**src/rtl/rc4_pkg.sv**
```systemverilog
// Shared state and memory-owner encodings for the RC4 key-search controller.
package rc4_pkg;

    localparam int KEY_WIDTH_DEF = 24;

    localparam logic [1:0] MEM_NONE = 2'd0;
    localparam logic [1:0] MEM_INIT = 2'd1;
    localparam logic [1:0] MEM_KSA  = 2'd2;
    localparam logic [1:0] MEM_DEC  = 2'd3;

    typedef enum logic [3:0] {
        ST_IDLE      = 4'd0,
        ST_INIT_GO   = 4'd1,
        ST_INIT_WAIT = 4'd2,
        ST_KSA_GO    = 4'd3,
        ST_KSA_WAIT  = 4'd4,
        ST_DEC_GO    = 4'd5,
        ST_DEC_WAIT  = 4'd6,
        ST_NEXT_KEY  = 4'd7,
        ST_HIT       = 4'd8,
        ST_MISS      = 4'd9,
        ST_STOP      = 4'd10
    } state_t;

endpackage

```
**src/rtl/rc4_key_search_ctrl_if.sv**
```systemverilog
// Engine-side bundle: S-memory owner select plus start/finish per engine.
interface rc4_key_search_ctrl_if;

    logic [1:0] mem_sel;
    logic       init_start;
    logic       init_finish;
    logic       ksa_start;
    logic       ksa_finish;
    logic       dec_start;
    logic       dec_finish;
    logic       dec_invalid;

    modport master (
        output mem_sel,
        output init_start,
        output ksa_start,
        output dec_start,
        input  init_finish,
        input  ksa_finish,
        input  dec_finish,
        input  dec_invalid
    );

    modport slave (
        input  mem_sel,
        input  init_start,
        input  ksa_start,
        input  dec_start,
        output init_finish,
        output ksa_finish,
        output dec_finish,
        output dec_invalid
    );

endinterface

```
**src/rtl/rc4_phase_handshake.sv**
```systemverilog
// One-shot start pulse and finish wait for the currently selected engine.
// Watchdog counter present only with RC4_SEARCH_WATCHDOG_EN defined.
module rc4_phase_handshake #(
    parameter int WDOG_CYCLES = 20000
) (
    input  logic clk,
    input  logic nreset,
    input  logic i_go,
    input  logic i_finish,
    output logic o_start,
    output logic o_done,
    output logic o_timeout
);

    logic r_start;
    logic r_busy;

    always_ff @(posedge clk) begin
        if (!nreset) begin
            r_start <= 1'b0;
            r_busy  <= 1'b0;
        end else begin
            r_start <= i_go;
            if (i_go) begin
                r_busy <= 1'b1;
            end else if (o_done || o_timeout) begin
                r_busy <= 1'b0;
            end
        end
    end

    assign o_start = r_start;
    assign o_done  = r_busy & i_finish;

`ifdef RC4_SEARCH_WATCHDOG_EN
    localparam int CW = $clog2(WDOG_CYCLES + 1);

    logic [CW-1:0] r_cnt;

    always_ff @(posedge clk) begin
        if (!nreset) begin
            r_cnt <= '0;
        end else if (i_go) begin
            r_cnt <= '0;
        end else if (r_busy && !i_finish) begin
            r_cnt <= r_cnt + 1'b1;
        end
    end

    // Fires on the WDOG_CYCLES-th waiting cycle without a finish.
    assign o_timeout = r_busy & ~i_finish
                     & (r_cnt == CW'(WDOG_CYCLES - 1));
`else
    localparam int unused_wdog = WDOG_CYCLES;

    assign o_timeout = 1'b0;
`endif

endmodule

```
**src/rtl/rc4_key_search_ctrl.sv**
```systemverilog
// RC4 key-search sequencer: S-init, KSA, decrypt for each candidate key.
// Optional per-phase watchdog enabled by defining RC4_SEARCH_WATCHDOG_EN.
module rc4_key_search_ctrl
    import rc4_pkg::*;
#(
    parameter int                   KEY_WIDTH   = KEY_WIDTH_DEF,
    parameter logic [KEY_WIDTH-1:0] KEY_LO      = '0,
    parameter logic [KEY_WIDTH-1:0] KEY_HI      = KEY_WIDTH'(24'h3FFFFF),
    parameter logic [KEY_WIDTH-1:0] KEY_STRIDE  = KEY_WIDTH'(1),
    parameter int                   WDOG_CYCLES = 20000
) (
    input  logic                 clk,
    input  logic                 nreset,
    input  logic                 i_start,
    input  logic                 i_abort,
    output logic [KEY_WIDTH-1:0] o_key,
    output logic                 o_busy,
    output logic                 o_done,
    output logic                 o_found,
    output logic                 o_exhausted,
    output logic [KEY_WIDTH-1:0] o_keys_tried,
`ifdef RC4_SEARCH_WATCHDOG_EN
    output logic                 o_wdog_err,
`endif
    rc4_key_search_ctrl_if.master eng
);

    state_t               r_state;
    logic [KEY_WIDTH-1:0] r_key;
    logic [KEY_WIDTH-1:0] r_tried;
    logic [1:0]           r_mem_sel;
    logic                 r_found;
    logic                 r_exhausted;

    logic                 w_go;
    logic                 w_finish;
    logic                 w_hs_start;
    logic                 w_hs_done;
    logic                 w_hs_timeout;
    logic [KEY_WIDTH:0]   w_key_nxt;
    logic                 w_last_key;

    assign w_go = (r_state == ST_INIT_GO)
               || (r_state == ST_KSA_GO)
               || (r_state == ST_DEC_GO);

    // Only the engine that currently owns the memory can finish a phase.
    always_comb begin
        w_finish = 1'b0;
        unique case (r_mem_sel)
            MEM_INIT: w_finish = eng.init_finish;
            MEM_KSA:  w_finish = eng.ksa_finish;
            MEM_DEC:  w_finish = eng.dec_finish;
            default:  w_finish = 1'b0;
        endcase
    end

    rc4_phase_handshake #(
        .WDOG_CYCLES(WDOG_CYCLES)
    ) u_hs (
        .clk      (clk),
        .nreset   (nreset),
        .i_go     (w_go),
        .i_finish (w_finish),
        .o_start  (w_hs_start),
        .o_done   (w_hs_done),
        .o_timeout(w_hs_timeout)
    );

    // One extra bit so key + stride cannot wrap past KEY_HI.
    assign w_key_nxt  = {1'b0, r_key} + {1'b0, KEY_STRIDE};
    assign w_last_key = w_key_nxt > {1'b0, KEY_HI};

    always_ff @(posedge clk) begin
        if (!nreset) begin
            r_state     <= ST_IDLE;
            r_key       <= '0;
            r_tried     <= '0;
            r_mem_sel   <= MEM_NONE;
            r_found     <= 1'b0;
            r_exhausted <= 1'b0;
        end else begin
            unique case (r_state)
                ST_IDLE: begin
                    if (i_start) begin
                        r_key       <= KEY_LO;
                        r_tried     <= '0;
                        r_found     <= 1'b0;
                        r_exhausted <= 1'b0;
                        r_state     <= ST_INIT_GO;
                    end
                end
                ST_INIT_GO: begin
                    r_mem_sel <= MEM_INIT;
                    r_state   <= ST_INIT_WAIT;
                end
                ST_INIT_WAIT: begin
                    if (w_hs_done) begin
                        r_state <= i_abort ? ST_STOP : ST_KSA_GO;
                    end else if (w_hs_timeout) begin
                        r_state <= ST_STOP;
                    end
                end
                ST_KSA_GO: begin
                    r_mem_sel <= MEM_KSA;
                    r_state   <= ST_KSA_WAIT;
                end
                ST_KSA_WAIT: begin
                    if (w_hs_done) begin
                        r_state <= i_abort ? ST_STOP : ST_DEC_GO;
                    end else if (w_hs_timeout) begin
                        r_state <= ST_STOP;
                    end
                end
                ST_DEC_GO: begin
                    r_mem_sel <= MEM_DEC;
                    r_state   <= ST_DEC_WAIT;
                end
                ST_DEC_WAIT: begin
                    // A valid plaintext beats a concurrent abort.
                    if (w_hs_done) begin
                        if (!eng.dec_invalid) begin
                            r_state <= ST_HIT;
                        end else if (i_abort) begin
                            r_state <= ST_STOP;
                        end else begin
                            r_state <= ST_NEXT_KEY;
                        end
                    end else if (w_hs_timeout) begin
                        r_state <= ST_STOP;
                    end
                end
                ST_NEXT_KEY: begin
                    r_tried <= r_tried + 1'b1;
                    if (w_last_key) begin
                        r_state <= ST_MISS;
                    end else begin
                        r_key   <= w_key_nxt[KEY_WIDTH-1:0];
                        r_state <= ST_INIT_GO;
                    end
                end
                ST_HIT: begin
                    r_tried   <= r_tried + 1'b1;
                    r_found   <= 1'b1;
                    r_mem_sel <= MEM_NONE;
                    r_state   <= ST_IDLE;
                end
                ST_MISS: begin
                    r_exhausted <= 1'b1;
                    r_mem_sel   <= MEM_NONE;
                    r_state     <= ST_IDLE;
                end
                ST_STOP: begin
                    r_mem_sel <= MEM_NONE;
                    r_state   <= ST_IDLE;
                end
                default: begin
                    r_mem_sel <= MEM_NONE;
                    r_state   <= ST_IDLE;
                end
            endcase
        end
    end

`ifdef RC4_SEARCH_WATCHDOG_EN
    logic r_wdog_err;

    always_ff @(posedge clk) begin
        if (!nreset) begin
            r_wdog_err <= 1'b0;
        end else if (r_state == ST_IDLE && i_start) begin
            r_wdog_err <= 1'b0;
        end else if (w_hs_timeout) begin
            r_wdog_err <= 1'b1;
        end
    end

    assign o_wdog_err = r_wdog_err;
`endif

    // Start pulses are gated by reset so they drop in the reset cycle.
    assign eng.mem_sel    = r_mem_sel;
    assign eng.init_start = nreset & w_hs_start & (r_mem_sel == MEM_INIT);
    assign eng.ksa_start  = nreset & w_hs_start & (r_mem_sel == MEM_KSA);
    assign eng.dec_start  = nreset & w_hs_start & (r_mem_sel == MEM_DEC);

    assign o_key        = r_key;
    assign o_keys_tried = r_tried;
    assign o_found      = r_found;
    assign o_exhausted  = r_exhausted;
    assign o_busy       = (r_state != ST_IDLE);
    assign o_done       = (r_state == ST_HIT)
                       || (r_state == ST_MISS)
                       || (r_state == ST_STOP);

endmodule

```
**src/flat_wrapper.sv**
```systemverilog
// flat-port wrapper written by rule: the top's interface ports become plain ports
module rc4_key_search_ctrl_flat import rc4_pkg::*;
#(
    parameter int                   KEY_WIDTH   = KEY_WIDTH_DEF,
    parameter logic [KEY_WIDTH-1:0] KEY_LO      = '0,
    parameter logic [KEY_WIDTH-1:0] KEY_HI      = KEY_WIDTH'(24'h3FFFFF),
    parameter logic [KEY_WIDTH-1:0] KEY_STRIDE  = KEY_WIDTH'(1),
    parameter int                   WDOG_CYCLES = 20000
)
  (clk, nreset, i_start, i_abort, o_key, o_busy, o_done, o_found, o_exhausted, o_keys_tried, eng_mem_sel, eng_init_start, eng_ksa_start, eng_dec_start, eng_init_finish, eng_ksa_finish, eng_dec_finish, eng_dec_invalid);
  rc4_key_search_ctrl_if eng_i ();
  input  logic clk;
  input  logic nreset;
  input  logic i_start;
  input  logic i_abort;
  output logic [KEY_WIDTH-1:0] o_key;
  output logic o_busy;
  output logic o_done;
  output logic o_found;
  output logic o_exhausted;
  output logic [KEY_WIDTH-1:0] o_keys_tried;
  output wire logic [$bits(eng_i.mem_sel)-1:0] eng_mem_sel;
  output wire logic [$bits(eng_i.init_start)-1:0] eng_init_start;
  output wire logic [$bits(eng_i.ksa_start)-1:0] eng_ksa_start;
  output wire logic [$bits(eng_i.dec_start)-1:0] eng_dec_start;
  input wire logic [$bits(eng_i.init_finish)-1:0] eng_init_finish;
  input wire logic [$bits(eng_i.ksa_finish)-1:0] eng_ksa_finish;
  input wire logic [$bits(eng_i.dec_finish)-1:0] eng_dec_finish;
  input wire logic [$bits(eng_i.dec_invalid)-1:0] eng_dec_invalid;
  assign eng_mem_sel = eng_i.mem_sel;
  assign eng_init_start = eng_i.init_start;
  assign eng_ksa_start = eng_i.ksa_start;
  assign eng_dec_start = eng_i.dec_start;
  assign eng_i.init_finish = eng_init_finish;
  assign eng_i.ksa_finish = eng_ksa_finish;
  assign eng_i.dec_finish = eng_dec_finish;
  assign eng_i.dec_invalid = eng_dec_invalid;
  rc4_key_search_ctrl #(.KEY_WIDTH(KEY_WIDTH), .KEY_LO(KEY_LO), .KEY_HI(KEY_HI), .KEY_STRIDE(KEY_STRIDE), .WDOG_CYCLES(WDOG_CYCLES)) u_core (.clk(clk), .nreset(nreset), .i_start(i_start), .i_abort(i_abort), .o_key(o_key), .o_busy(o_busy), .o_done(o_done), .o_found(o_found), .o_exhausted(o_exhausted), .o_keys_tried(o_keys_tried), .eng(eng_i));
endmodule
```
**config.mk**
```make
export PLATFORM = ihp-sg13g2
export DESIGN_NAME = rc4_key_search_ctrl_flat
export DESIGN_NICKNAME = d
export VERILOG_FILES = /design/src/rtl/rc4_pkg.sv /design/src/rtl/rc4_key_search_ctrl_if.sv /design/src/rtl/rc4_phase_handshake.sv /design/src/rtl/rc4_key_search_ctrl.sv /design/src/flat_wrapper.sv
export SDC_FILE = /design/constraint.sdc
export NUM_CORES = 1
export LEC_CHECK = 0
export ABC_AREA = 0
export ABC_CLOCK_PERIOD_IN_PS = 1850
export BUFFER_PORTS_ARGS = -buffer_cell sg13g2_buf_4
export CAP_MARGIN = 15
export CORE_AREA = 25 25 130 133
export DETAILED_ROUTE_END_ITERATION = 6
export DIE_AREA = 0 0 155 158
export GPL_ROUTABILITY_DRIVEN = 0
export PLACE_DENSITY = 0.8
export SLEW_MARGIN = 25
export SYNTH_ARGS = -nofsm -noshare
export SYNTH_HDL_FRONTEND = slang
export SYNTH_SLANG_ARGS = --single-unit
```
**constraint.sdc**
```tcl
create_clock -name clk -period 1.85 [get_ports clk]
set_clock_uncertainty 0.05 [all_clocks]
set_input_delay 0.0925 -clock clk [delete_from_list [all_inputs] [get_ports clk]]
set_output_delay 0.0925 -clock clk [all_outputs]
set_load 0.02 [all_outputs]
```
**ihp-sg13g2_excerpts/config.mk**
```make
# Excerpt of ihp-sg13g2/config.mk
# The design's config.mk overrides what is set with ?=.
export DONT_USE_CELLS += \
sg13g2_lgcp_1 \
sg13g2_sighold \
sg13g2_slgcp_1 \
sg13g2_dfrbp_2
export CORE_MARGIN ?= 17.5
export PLACE_DENSITY ?= 0.65
export MIN_ROUTING_LAYER    ?= Metal2
export MAX_ROUTING_LAYER    ?= Metal5
```
**ihp-sg13g2_excerpts/tech.lef**
```lef
# Excerpt of ihp-sg13g2/lef/sg13g2_tech.lef
LAYER Metal2
  TYPE ROUTING ;
  DIRECTION VERTICAL ;
  PITCH 0.48 ;
  WIDTH 0.20 ;
END Metal2
LAYER Metal3
  TYPE ROUTING ;
  DIRECTION HORIZONTAL ;
  PITCH 0.42 ;
  WIDTH 0.20 ;
END Metal3
LAYER Metal4
  TYPE ROUTING ;
  DIRECTION VERTICAL ;
  PITCH 0.48 ;
  WIDTH 0.20 ;
END Metal4
LAYER Metal5
  TYPE ROUTING ;
  DIRECTION HORIZONTAL ;
  PITCH 0.42 ;
  WIDTH 0.20 ;
END Metal5
# Excerpt of ihp-sg13g2/lef/sg13g2_stdcell.lef
SITE CoreSite
  CLASS CORE ;
  SIZE 0.48 BY 3.78 ;
END CoreSite
```
**ihp-sg13g2_excerpts/setRC.tcl**
```tcl
# Excerpt of ihp-sg13g2/setRC.tcl
# Resistance in kohm and capacitance in pF, per um of wire. Final timing uses extracted values instead.
set_layer_rc -layer Metal2 -resistance 2.53519E-03 -capacitance 1.69121E-04
set_layer_rc -layer Metal3 -resistance 1.54329E-03 -capacitance 1.82832E-04
set_layer_rc -layer Metal4 -resistance 6.31424E-04 -capacitance 1.66454E-04
set_layer_rc -layer Metal5 -resistance 6.84051E-04 -capacitance 8.57431E-05
set_wire_rc -signal -resistance 2.07259E-03 -capacitance 1.73072E-04
set_wire_rc -clock -resistance 2.48603E-03 -capacitance 1.44812E-04
```
**ihp-sg13g2_excerpts/cells.lib**
```liberty
/* Excerpt of the cell library that the flow read, with its values unchanged. Cells: for some kinds
   of gate, the type with the most instances after synthesis of the first run. It also covers part
   of the worst setup path after synthesis of the first run. Delay tables are given for some arcs of
   that path, cut to the rows and columns near its slews and loads. Where several tables fit an
   arc's edges, the slowest sets its delay; tables that set no delay on this path are left out.
   Other cells, attributes and tables are omitted. */
/* ihp-sg13g2/lib/sg13g2_stdcell_typ_1p20V_25C.lib */
library (sg13g2_stdcell_typ_1p20V_25C) {
  delay_model : table_lookup;
  capacitive_load_unit (1,pf);
  leakage_power_unit : "1pW";
  time_unit : "1ns";
  voltage_unit : "1V";
  nom_temperature : 25;
  nom_voltage : 1.2;
  operating_conditions (sg13g2_stdcell_typ_1p20V_25C) {
    process : 1;
    temperature : 25;
    voltage : 1.2;
  }
  lu_table_template (TIMING_DELAY_7x7ds1) {
    variable_1 : input_net_transition;
    variable_2 : total_output_net_capacitance;
  }
  cell (sg13g2_a21o_1) {
    area : 12.7008;
    pin (X) {
      direction : "output";
      function : "((A1*A2)+B1)";
      max_capacitance : 0.3;
      timing () {
        related_pin : "B1";
        timing_sense : positive_unate;
        timing_type : combinational;
        when : "(A1 * !A2)";
        cell_fall (TIMING_DELAY_7x7ds1) {
          index_1 ("0.0186, 0.0966");
          index_2 ("0.001, 0.0234, 0.039");
          values ( \
            "0.0901402, 0.154753, 0.190701", \
            "0.12255, 0.187535, 0.223801" \
          );
        }
      }
    }
    pin (A1) {
      direction : "input";
      capacitance : 0.00271758;
    }
    pin (A2) {
      direction : "input";
      capacitance : 0.00280734;
    }
    pin (B1) {
      direction : "input";
      capacitance : 0.00263163;
    }
  }
  cell (sg13g2_a21oi_1) {
    area : 9.072;
    cell_leakage_power : 114.477;
    pin (Y) {
      direction : "output";
      function : "!((A1*A2)+B1)";
      max_capacitance : 0.3;
    }
    pin (A1) {
      direction : "input";
      capacitance : 0.00301392;
    }
    pin (A2) {
      direction : "input";
      capacitance : 0.00304949;
    }
    pin (B1) {
      direction : "input";
      capacitance : 0.00287829;
    }
  }
  cell (sg13g2_buf_8) {
    area : 23.5872;
    pin (X) {
      direction : "output";
      function : "A";
      max_capacitance : 2.4;
      timing () {
        related_pin : "A";
        timing_sense : positive_unate;
        timing_type : combinational;
        cell_rise (TIMING_DELAY_7x7ds1) {
          index_1 ("0.0966, 0.174, 0.3294, 0.6408");
          index_2 ("0.001, 0.1872");
          values ( \
            "0.0936785, 0.167695", \
            "0.118276, 0.194256", \
            "0.153844, 0.234287", \
            "0.202884, 0.292883" \
          );
        }
      }
    }
    pin (A) {
      direction : "input";
      capacitance : 0.00856578;
    }
  }
  cell (sg13g2_dfrbpq_1) {
    area : 48.9888;
    cell_leakage_power : 510.516;
    pin (Q) {
      direction : "output";
      function : "IQ";
      max_capacitance : 0.3;
    }
    pin (CLK) {
      direction : "input";
      capacitance : 0.00276968;
    }
    pin (D) {
      direction : "input";
      capacitance : 0.00141962;
    }
    pin (RESET_B) {
      direction : "input";
      capacitance : 0.00508666;
    }
    ff (IQ,IQN) {
      clear : "RESET_B'";
      clocked_on : "CLK";
      next_state : "D";
    }
  }
  cell (sg13g2_inv_1) {
    area : 5.4432;
    cell_leakage_power : 63.0032;
    pin (Y) {
      direction : "output";
      function : "!(A)";
      max_capacitance : 0.3;
    }
    pin (A) {
      direction : "input";
      capacitance : 0.00286745;
    }
  }
  cell (sg13g2_mux2_1) {
    area : 18.144;
    pin (X) {
      direction : "output";
      function : "(!S*A0)+(S*A1)";
      max_capacitance : 0.3;
      timing () {
        related_pin : "S";
        timing_sense : positive_unate;
        timing_type : combinational;
        when : "(!A0 * A1)";
        cell_fall (TIMING_DELAY_7x7ds1) {
          index_1 ("0.0966, 0.174");
          index_2 ("0.001, 0.0234");
          values ( \
            "0.13872, 0.20482", \
            "0.160688, 0.228133" \
          );
        }
      }
    }
    pin (A0) {
      direction : "input";
      capacitance : 0.00278055;
    }
    pin (A1) {
      direction : "input";
      capacitance : 0.00288461;
    }
    pin (S) {
      direction : "input";
      capacitance : 0.00505031;
    }
  }
  cell (sg13g2_nor2_1) {
    area : 7.2576;
    cell_leakage_power : 82.9235;
    pin (Y) {
      direction : "output";
      function : "!(A+B)";
      max_capacitance : 0.3;
    }
    pin (A) {
      direction : "input";
      capacitance : 0.00304068;
    }
    pin (B) {
      direction : "input";
      capacitance : 0.00291906;
    }
  }
  cell (sg13g2_nor4_2) {
    area : 21.7728;
    pin (Y) {
      direction : "output";
      function : "!(A+B+C+D)";
      max_capacitance : 0.6;
      timing () {
        related_pin : "B";
        timing_sense : negative_unate;
        timing_type : combinational;
        cell_rise (TIMING_DELAY_7x7ds1) {
          index_1 ("0.174, 0.3294");
          index_2 ("0.001, 0.0468");
          values ( \
            "0.148284, 0.429142", \
            "0.171035, 0.469407" \
          );
        }
      }
    }
    pin (A) {
      direction : "input";
      capacitance : 0.00575888;
    }
    pin (B) {
      direction : "input";
      capacitance : 0.00571716;
    }
    pin (C) {
      direction : "input";
      capacitance : 0.00567206;
    }
    pin (D) {
      direction : "input";
      capacitance : 0.00553397;
    }
  }
}
```
# Use of the excerpt's cells after synthesis of the first run
# cell n total_area_um2
set synth_cell_usage {}
lappend synth_cell_usage {dfrbpq_1 58 2841.4}
lappend synth_cell_usage {nor2_1 40 290.3}
lappend synth_cell_usage {inv_1 34 185.1}
lappend synth_cell_usage {a21oi_1 33 299.4}
lappend synth_cell_usage {a21o_1 6 76.2}
lappend synth_cell_usage {mux2_1 5 90.7}
lappend synth_cell_usage {buf_8 3 70.8}
lappend synth_cell_usage {nor4_2 1 21.8}
lappend synth_cell_usage {{types not in the excerpt (25)} 217 2174.9}
lappend synth_cell_usage {{all cells} 397 6050.4}

# Slew, load and delay along the worst setup path after synthesis of the first run
# No wires, ideal clock.
dict set report synth_path_start {
  kind {reg2reg}
  launch_clock_arrival_ns 0.0000
}
# cell arc edge_in_out input_transition_ns load_pF cell_delay_ns
set synth_path_arcs {}
lappend synth_path_arcs {dfrbpq_1 CLK->Q rise->rise 0.0000 0.0415 0.2627}
lappend synth_path_arcs {nand4_1 A->Y rise->fall 0.1756 0.0143 0.2218}
lappend synth_path_arcs {nor4_2 B->Y fall->rise 0.2053 0.0202 0.2722}
lappend synth_path_arcs {buf_8 A->X rise->rise 0.2404 0.0298 0.1455}
lappend synth_path_arcs {nand3_1 C->Y rise->fall 0.0383 0.0073 0.1022}
lappend synth_path_arcs {mux2_1 S->X fall->fall 0.1007 0.0026 0.1445}
lappend synth_path_arcs {a21o_1 B1->X fall->fall 0.0344 0.0014 0.0980}
dict set report synth_path_end {
  arrival_time_ns 1.2470
  t_required_ns 1.6810
  path_slack_ns 0.4340
}

==> results.yml, run 1 <==
placement:
  place_hpwl_um: 9630
  numPortBuffers: 64
  dpl_cell_area_mm2: 0.00734
  placed_cells: 521
final_layout:
  stdcell_count: 545
  drive_above_1_share_pct: 15.8
  n_antenna_cell: 0
  fin_nets: 549
  fillCellCount: 561
  fin_area_mm2: 0.00779
  areaGrowthSynthToFinish_pct: 28.7
  multi_input_comb_area_mm2: 0.00279
  seq_area_mm2: 0.00284
run:
  cap_violations: 0
global_route:
  antenna_found_initial: 0
  grt_max_degree: 17
  grt-ovfl-total: 0
  grt_usage_pct: 7.20
  grt_pass1_wl_um: 19900
  grt_pass1_vias: 3171
synthesis:
  avgSynthCellArea_um2: 15.2
  yosysMostFrequentCell: "dfrbpq_1"
  syn_inst: 397
  ys.flop_type: "dfrbpq_1"
  synth_comb_area_leader: "simple AND/OR/NAND/NOR gates"
  synth_compound_area_share_pct: 12.9
  synthSimpleGateAreaFrac_pct: 28.0
  synth.cell_area_mm2: 0.00605
  ys_seq_elements: 58
  synth.area.top_cells: "dfrbpq_1 47%, a21oi_1 4.9%, nor2_1 4.8%"
  yosys_warnings: 1
  synthXorXnorAreaFrac_pct: 3.84
  muxShareOfSynthArea_pct: 1.50
  netlist-cell-type-count: 33
  yosysSeqAreaShare_pct: 47.0
  synth_commonest_cells: "58 x dfrbpq_1, 40 x nor2_1, 34 x inv_1"
  synth_top_area_cell: "dfrbpq_1"
  yosysTopAreaCellShare_pct: 47.0
setup_path:
  cp_common_cell: "buf_1"
  crit_type: "flop to flop"
  reg2reg_depth: 7
  worstPathRequired_ps: 2010
  cp_max_fo: 6
  rr_startpoint: "u_core.r_state[2]"
  critPathMaxStageDelay_ps: 250
  worstReg2RegEnd: "u_core.o_keys_tried[9]"
  critPathCaptureType: "flop"
  cp.arrival_ps: 1790
  slowest_stage: "nor2b_1"
  ff2ff_setup_slack_ps: 220
  cp_cell_sequence: "nor2b_1 > a22oi_1 > buf_1 > buf_1 > nor4_1 > xnor2_1 > nor2_1"
  cp-start-kind: "flop"
power:
  ir_drop_v: 0.00330
  power.density_mw_per_mm2: 399
  p_leak_uw: 0.243
clock_network:
  clock-root-buffer: "buf_4"
  clk_latency_ps: 330
  cts_tree: "done"
  cts_max_path_buffers: 2
  htreeDepth: 4
  cts_buffers: 17
  post-cts-setup-buffers: 0
  path_clk_slew_ps: 30
  cts.sinks: 58
sta:
  hold_viol: 0
  timing.final.max_slew_violations: 0
  fmax_ghz: 0.614
  tightest_slew_ps: 348
  finalCritPeriodShare_pct: 88.1
  relSlewSlack_pct: 86.1
  setup_tns_ps: 0
  grt_setup_unrepaired: "false"
  final-setup-viol-count: 0
  drv_fanout: 1
  period_needed_ps: 1630
floorplanning:
  taps: 0
  row_count: 28
  dieArea_mm2: 0.0245
  die_h_um: 158
  num_io_pins: 65
  start_util_pct: 54.9
  die_x_um: 155
  core_mm2: 0.0110
outcome:
  violations: "fanout limit"
  run_status: "finished, violations left"
worst_hold_path:
  worstHoldPathCells: 4
  min_to: "u_core.u_hs.r_busy"
  hp-class: "input pin to flop"
  worstHoldStart: "eng_ksa_finish"
route:
  num_vias: 3170
  drtIter0Drc: 308
  drtAntennaViolNets: 0
  routed_wl_um: 12400
  vias_per_cell: 5.82
  drc_errors: 0
  wl_per_cell_um: 22.7
  firstDrtPassIters: 4
placed cells by master (no fill, tap or decap), types with 6 or more instances in the layout:
master    count
buf_4        65
dfrbpq_1     58
tiehi        58
nor2_1       40
inv_1        40
a21oi_1      33
nand3_1      25
buf_1        23
o21ai_1      22
nand2_1      21
nor3_1       16
a22oi_1      16
buf_8        16
nand4_1      15
xnor2_1      15
and2_1       10
or2_1        10
nor4_1       10
nor2b_1       8
nand2b_1      7
a21o_1        6
cell families (layout without fill, tap and decap cells):
family | Yosys count | in the layout
AOI/OAI and AO/OA | 79 | 79
xor gates and xnor gates | 16 | 16
buffers and inverters | 55 | 146
DFF | 58 | 58
muxes | 5 | 5
other | 1 | 58
and+or+nand+nor | 183 | 183
metal layers:
| metal | vias up | track usage (%) | share of wire, % | wire (um) |
|---|---|---|---|---|
| Metal1 | 1668 | - | - | - |
| Metal2 | 1434 | 19.9 | 56 | 6930 |
| Metal3 | 66 | 10.2 | 42 | 5160 |
| Metal4 | 2 | 0 | 2.0 | 250 |
| Metal5 | - | 0 | 0.057 | 7 |
what timing repair did:
item                                   CTS  global route
resized for setup                        0             0
endpoints found under the hold margin    0             1
hold buffers                             0             1
report_power, final:
group          switching [uW]  internal, uW
registers                31.7          1750
logic                     186           111
clock network             365           660
final cells by class:
class	count	share of cell area, %
Sequential cell	58	36.5
Multi-Input combinational cell	283	35.9
Timing Repair Buffer	88	14.3
Tie cell	58	5.41
Clock buffer	17	5.03
Inverter	35	2.47
Clock inverter	6	0.419
stage by stage:
| step | total power (uW) | utilization (%) | setup slack (ps) | hold WS, ps |
|---|---|---|---|---|
| global placement | 2090 | 66.6 | 326 | 245 |
| CTS | 3130 | 70.5 | 225 | 1.99 |
| global route | 3230 | 70.6 | 68.8 | 18.0 |
| floorplan | 2000 | - | 434 | 223 |
| finish | 3110 | 70.6 | 220 | 6.15 |
| detailed placement | 2100 | 66.6 | 261 | 243 |
state kept, by name, summed over array words and instances (netlist names):
register and cells:
u_core.r_state 4, u_core.o_key 24, u_core.o_exhausted 1, u_core.eng.mem_sel 2
u_core.o_keys_tried 24, u_core.u_hs.r_busy 1, u_core.u_hs.o_start 1, u_core.o_found 1
critical path: cells and delay by family (launching register included):
family | cells | cell delay (ps)
AND/OR/NAND/NOR | 3 | 520
buffers and inverters | 2 | 310
flip-flops | 1 | 230
XOR/XNOR | 1 | 150
AO/OA/AOI/OAI | 1 | 250
how the worst max path moves through the flow:
| stage | start | endpoint | slack, ps |
|---|---|---|---|
| after global placement | u_core.r_state[2] | u_core.o_keys_tried[23] | 330 |
| final | u_core.r_state[2] | u_core.o_keys_tried[9] | 220 |
| after detailed placement | u_core.o_key[0] | u_core.o_key[18] | 260 |
| after floorplan | u_core.o_key[0] | u_core.o_key[20] | 430 |
| after CTS | u_core.o_key[0] | u_core.o_key[18] | 220 |
| after global routing | u_core.o_key[0] | u_core.o_key[18] | 70 |
No activity file was read; power rests on OpenSTA's default activity.
==> run 2: changes to the inputs <==
--- a/config.mk
+++ b/config.mk
@@ -13,7 +13,7 @@
 export DETAILED_ROUTE_END_ITERATION = 6
 export DIE_AREA = 0 0 155 158
 export GPL_ROUTABILITY_DRIVEN = 0
-export PLACE_DENSITY = 0.8
+export PLACE_DENSITY = 0.86
 export SLEW_MARGIN = 25
 export SYNTH_ARGS = -nofsm -noshare
 export SYNTH_HDL_FRONTEND = slang
==> results.yml, run 2 (synthesis gave the netlist of run 1 again) <==
final_layout:
  n_antenna_cell: 0
  areaGrowthSynthToFinish_pct: 28.6
  drive_above_1_share_pct: 16.0
  final_cell_mix: "65 x buf_4, 58 x dfrbpq_1, 58 x tiehi"
  mostFrequentLayoutCell: "buf_4"
  fin_util_pct: 70.6
  fin_nets: 548
clock_network:
  post-cts-setup-buffers: 0
  hold_buffers: 1
  cts.sinks: 58
  clock-root-buffer: "buf_4"
  path_clk_slew_ps: 30
  cts_tree: "done"
  clk_latency_ps: 330
  cts_max_path_buffers: 2
  cts_buffers: 17
  htreeDepth: 4
  cts_resized: 0
power:
  p_clk_share_pct: 33.3
  ir_drop_v: 0.00482
  power.density_mw_per_mm2: 401
  power_frac_comb_pct: 9.5
  swShare_pct: 19.0
  p_sw_uw: 594
  power_frac_seq_pct: 57.3
  p_int_uw: 2530
  p_leak_uw: 0.250
route:
  wl_per_cell_um: 24.4
  wl_metal3_um: 4940
  top_layer: "Metal4"
  num_vias: 3260
  drtIter0Drc: 245
  firstDrtPassIters: 4
  drtAntennaViolNets: 0
  routed_wl_um: 13300
  metal4WireLength_um: 730
  vias_per_cell: 5.99
  drc_errors: 0
  wl_metal2_um: 7600
sta:
  grt_setup_unrepaired: "false"
  timing.final.max_slew_violations: 0
  finalCritPeriodShare_pct: 94.0
  hold_viol: 0
  fmax_ghz: 0.575
  relSlewSlack_pct: 83.9
  drv_fanout: 1
  setup_tns_ps: 0
  final-setup-viol-count: 0
  tightest_slew_ps: 405
  period_needed_ps: 1740
setup_path:
  cp_common_cell: "buf_1"
  cp_cell_sequence: "nor2b_1 > a22oi_1 > buf_1 > buf_1 > nor4_1 > xnor2_1 > nor2_1"
  slowest_stage: "nor4_1"
  cp.arrival_ps: 1900
  ff2ff_setup_slack_ps: 110
  cp-start-kind: "flop"
  cp_max_fo: 7
  critPathCaptureType: "flop"
  critPathMaxStageDelay_ps: 320
  worstPathRequired_ps: 2010
  crit_type: "flop to flop"
floorplanning:
  row_count: 28
  core_mm2: 0.0110
  dieArea_mm2: 0.0245
  start_util_pct: 54.9
  num_io_pins: 65
  taps: 0
  die_h_um: 158
  die_x_um: 155
placement:
  numPortBuffers: 64
  place_hpwl_um: 10000
global_route:
  antenna_found_initial: 0
  grt_pass1_vias: 3110
  grt_max_degree: 17
  grt-ovfl-total: 0
  grt_usage_pct: 7.68
  grt_pass1_wl_um: 20700
worst_hold_path:
  hp-class: "input pin to flop"
outcome:
  run_status: "finished, violations left"
  violations: "fanout limit"
run:
  cap_violations: 0
## run 2: cell types whose count changed in the layout (fill, tap and decap cells not counted)
cell   delta
buf_1     -2
buf_2     +1
## run 2: path summary, 6_finish.rpt
check	depth (start not counted)	end	start
worst max-delay path	7	u_core.o_keys_tried[11]	u_core.r_state[2]
worst min-delay path	4	u_core.u_hs.r_busy	eng_ksa_finish
worst max register to register	7	u_core.o_keys_tried[11]	u_core.r_state[2]
worst min register to register	2	u_core.u_hs.r_busy	u_core.u_hs.r_busy
## run 2: power groups by stage
| stage | Clock [uW] | Combinational [uW] | Sequential [uW] |
|---|---|---|---|
| after floorplan | 0 | 191 | 1810 |
| final | 1040 | 295 | 1790 |
| after detailed placement | 0 | 288 | 1800 |
| after global routing | 1120 | 326 | 1790 |
| after global placement | 0 | 283 | 1800 |
| after CTS | 1050 | 294 | 1790 |
## run 2: metal layers
layer	vias up	GRT usage, %
Metal5	-	0
Metal2	1480	22.5
Metal1	1658	-
Metal3	122	9.60
Metal4	0	0.422
## run 2: area by class of cell
| cell class | instances | area, um2 |
|---|---|---|
| Tie cell | 58 | 421 |
| Inverter | 35 | 192 |
| Timing Repair Buffer | 87 | 1110 |
| Clock inverter | 6 | 32.7 |
| Sequential cell | 58 | 2840 |
| Fill cell | 528 | 3240 |
| Multi-Input combinational cell | 283 | 2790 |
| Clock buffer | 17 | 392 |
## run 2: critical path: cells and delay by family, from the launching register on
family	cells	cell delay (ps)
AOI/OAI and AO/OA	1	240
xor gates and xnor gates	1	160
buffers and inverters	2	320
DFF	1	220
and+or+nand+nor	3	620
## run 2: metrics by stage
stage	cell area [um2]	hold slack [ps]	std cells	worst slack, ps	power (uW)
6_report	7780	14.4	544	111	3120
5_1_grt	7780	4.27	544	49.5	3230
4_1_cts	7780	4.98	544	164	3140
3_5_place_dp	7340	251	520	231	2090
3_3_place_gp	7340	250	520	274	2090
2_1_floorplan	6460	223	454	434	2000
==> run 3: changes to the inputs <==
--- a/config.mk
+++ b/config.mk
@@ -9,12 +9,13 @@
 export ABC_CLOCK_PERIOD_IN_PS = 1850
 export BUFFER_PORTS_ARGS = -buffer_cell sg13g2_buf_4
 export CAP_MARGIN = 15
-export CORE_AREA = 25 25 130 133
+export CORE_AREA = 25 25 131 134
 export DETAILED_ROUTE_END_ITERATION = 6
-export DIE_AREA = 0 0 155 158
+export DIE_AREA = 0 0 156 159
 export GPL_ROUTABILITY_DRIVEN = 0
 export PLACE_DENSITY = 0.86
 export SLEW_MARGIN = 25
 export SYNTH_ARGS = -nofsm -noshare
 export SYNTH_HDL_FRONTEND = slang
+export SYNTH_HIERARCHICAL = 1
 export SYNTH_SLANG_ARGS = --single-unit
==> results.yml, run 3 <==
floorplanning:
  dieArea_mm2: 0.0248
  die_h_um: 159
  start_util_pct: 55.6
  core_mm2: 0.0111
  row_count: 28
  taps: 0
  num_io_pins: 65
  die_x_um: 156
clock_network:
  cts_max_path_buffers: 2
  clk_latency_ps: 330
  post-cts-setup-buffers: 0
  path_clk_slew_ps: 30
  cts_tree: "done"
  htreeDepth: 4
  clock-root-buffer: "buf_4"
  cts_buffers: 17
  cts_resized: 0
  hold_buffers: 2
  cts.sinks: 58
sta:
  tightest_slew_ps: 374
  period_needed_ps: 1640
  drv_fanout: 1
  finalCritPeriodShare_pct: 88.6
  final-setup-viol-count: 0
  hold_viol: 0
  relSlewSlack_pct: 85.1
  setup_ws_ps: 210
  grt_setup_unrepaired: "false"
  setup_tns_ps: 0
  hold_ws_ps: 77.1
  timing.final.max_slew_violations: 0
  fmax_ghz: 0.610
route:
  drtAntennaViolNets: 0
  metal4WireLength_um: 663
  drc_errors: 0
  vias_per_cell: 6.03
  wl_metal2_um: 7090
  wl_per_cell_um: 23.0
  wl_metal3_um: 4940
  drtIter0Drc: 265
  num_vias: 3331
  routed_wl_um: 12700
  firstDrtPassIters: 5
power:
  fin_total_pwr_uw: 2990
  power.density_mw_per_mm2: 376
  p_leak_uw: 0.245
  ir_drop_v: 0.00577
setup_path:
  critPathMaxStageDelay_ps: 250
  cp-start-kind: "flop"
  cp.arrival_ps: 1790
  cp_common_cell: "buf_1"
  cp_cell_sequence: "nand4_1 > nor4_1 > a21o_1 > buf_1 > buf_1 > a22oi_1 > o21ai_1"
  cp_max_fo: 8
  worstPathRequired_ps: 2000
  reg2reg_depth: 7
  crit_type: "flop to flop"
  ff2ff_setup_slack_ps: 210
  critPathCaptureType: "flop"
  worstReg2RegEnd: "u_core/o_key[3]"
  slowest_stage: "dfrbpq_1"
  rr_startpoint: "u_core/o_key[8]"
global_route:
  grt_max_degree: 17
  grt_pass1_vias: 3201
  antenna_found_initial: 0
  grt_usage_pct: 7.28
  grt-ovfl-total: 0
  grt_pass1_wl_um: 20500
synthesis:
  avgSynthCellArea_um2: 15.4
  synth.area.top_cells: "dfrbpq_1 46%, nor2_1 4.8%, nor4_1 4.4%"
  yosysSeqAreaShare_pct: 45.9
  synth_top_area_cell: "dfrbpq_1"
  ys_seq_elements: 58
  netlist-cell-type-count: 35
  ys.flop_type: "dfrbpq_1"
  yosysTopAreaCellShare_pct: 45.9
  syn_inst: 401
  synth_commonest_cells: "58 x dfrbpq_1, 41 x nor2_1, 32 x inv_1"
  yosysMostFrequentCell: "dfrbpq_1"
  yosys_warnings: 5
  synth.cell_area_mm2: 0.00619
placement:
  dpl_worst_slack_ps: 239
  dpl_cell_area_mm2: 0.00749
  place_hpwl_um: 9810
  numPortBuffers: 64
worst_hold_path:
  min_to: "u_core/r_state[1]"
  worstHoldPathCells: 5
  worstHoldStart: "eng_dec_invalid"
  hp-class: "input pin to flop"
outcome:
  violations: "fanout limit"
  run_status: "finished, violations left"
final_layout:
  fin_area_mm2: 0.00795
  mostFrequentLayoutCell: "buf_4"
  n_antenna_cell: 0
  areaGrowthSynthToFinish_pct: 28.4
  drive_above_1_share_pct: 15.9
  final_cell_mix: "66 x buf_4, 58 x dfrbpq_1, 58 x tiehi"
  fin_nets: 556
run:
  cap_violations: 0
[run 3: cell types whose count changed in the layout (fill, tap and decap cells not counted), moves of 5 or more]
| cell | previous run | this run |
|---|---|---|
| buf_1 | 21 | 28 |
| a21oi_1 | 33 | 18 |
| nor4_1 | 10 | 25 |
| nand4_1 | 15 | 23 |
| or2_1 | 10 | 5 |
| nor2b_1 | 8 | 3 |
| nor3_1 | 16 | 11 |
[run 3: kinds of logic after synthesis]
kind of cell | after synthesis | share of synthesized area, %
multiplexers | 5 | 1.47
XOR/XNOR | 20 | 4.69
buffers and inverters | 56 | 7.01
flip-flops | 58 | 45.9
AO/OA/AOI/OAI | 67 | 10.9
other | 3 | 0.352
AND/OR/NAND/NOR | 192 | 29.7
[run 3: per-stage QoR]
stage          cells  util, %
6_report         552     71.4
5_1_grt          552     71.4
4_1_cts          552     71.4
3_5_place_dp     527     67.3
3_3_place_gp     527     67.3
2_1_floorplan    457        -
[run 3: routing by layer]
| layer | share of wire, % | GRT usage [%] |
|---|---|---|
| Metal2 | 56 | 19.9 |
| Metal3 | 39 | 10.3 |
| Metal4 | 5.2 | 0 |
| Metal5 | 0.19 | 0 |
[run 3: area by class of cell]
class,count,area [um2]
fill,534,3180
multi-input combinational,284,2890
sequential,58,2840
timing repair buffer,96,1190
tie,59,428
clock buffer,17,392
inverter,32,174
clock inverter,6,32.7
[run 3: report_power, final]
group | total [uW] | internal (uW) | switching [uW]
Clock | 1020 | 660 | 364
Sequential | 1740 | 1730 | 16.2
Combinational | 226 | 83.1 | 142
[run 3: how the worst max path moves through the flow]
stage,from,cells past startpoint,slack [ps],endpoint
detailed placement,u_core/o_key[8],7,240,u_core/o_key[3]
finish,u_core/o_key[8],7,210,u_core/o_key[3]
CTS,u_core/o_key[8],7,210,u_core/o_key[3]
global route,u_core/o_key[8],7,60,u_core/o_key[6]
floorplan,u_core/o_key[0],6,420,u_core/o_key[21]
global placement,u_core/o_key[8],7,370,u_core/o_key[5]
[run 3: critical path, delay by kind of cell, from the launching register on]
kind	cells	cell delay (ps)
AO/OA/AOI/OAI	3	440
buffers and inverters	2	300
flip-flops	1	250
AND/OR/NAND/NOR	2	450
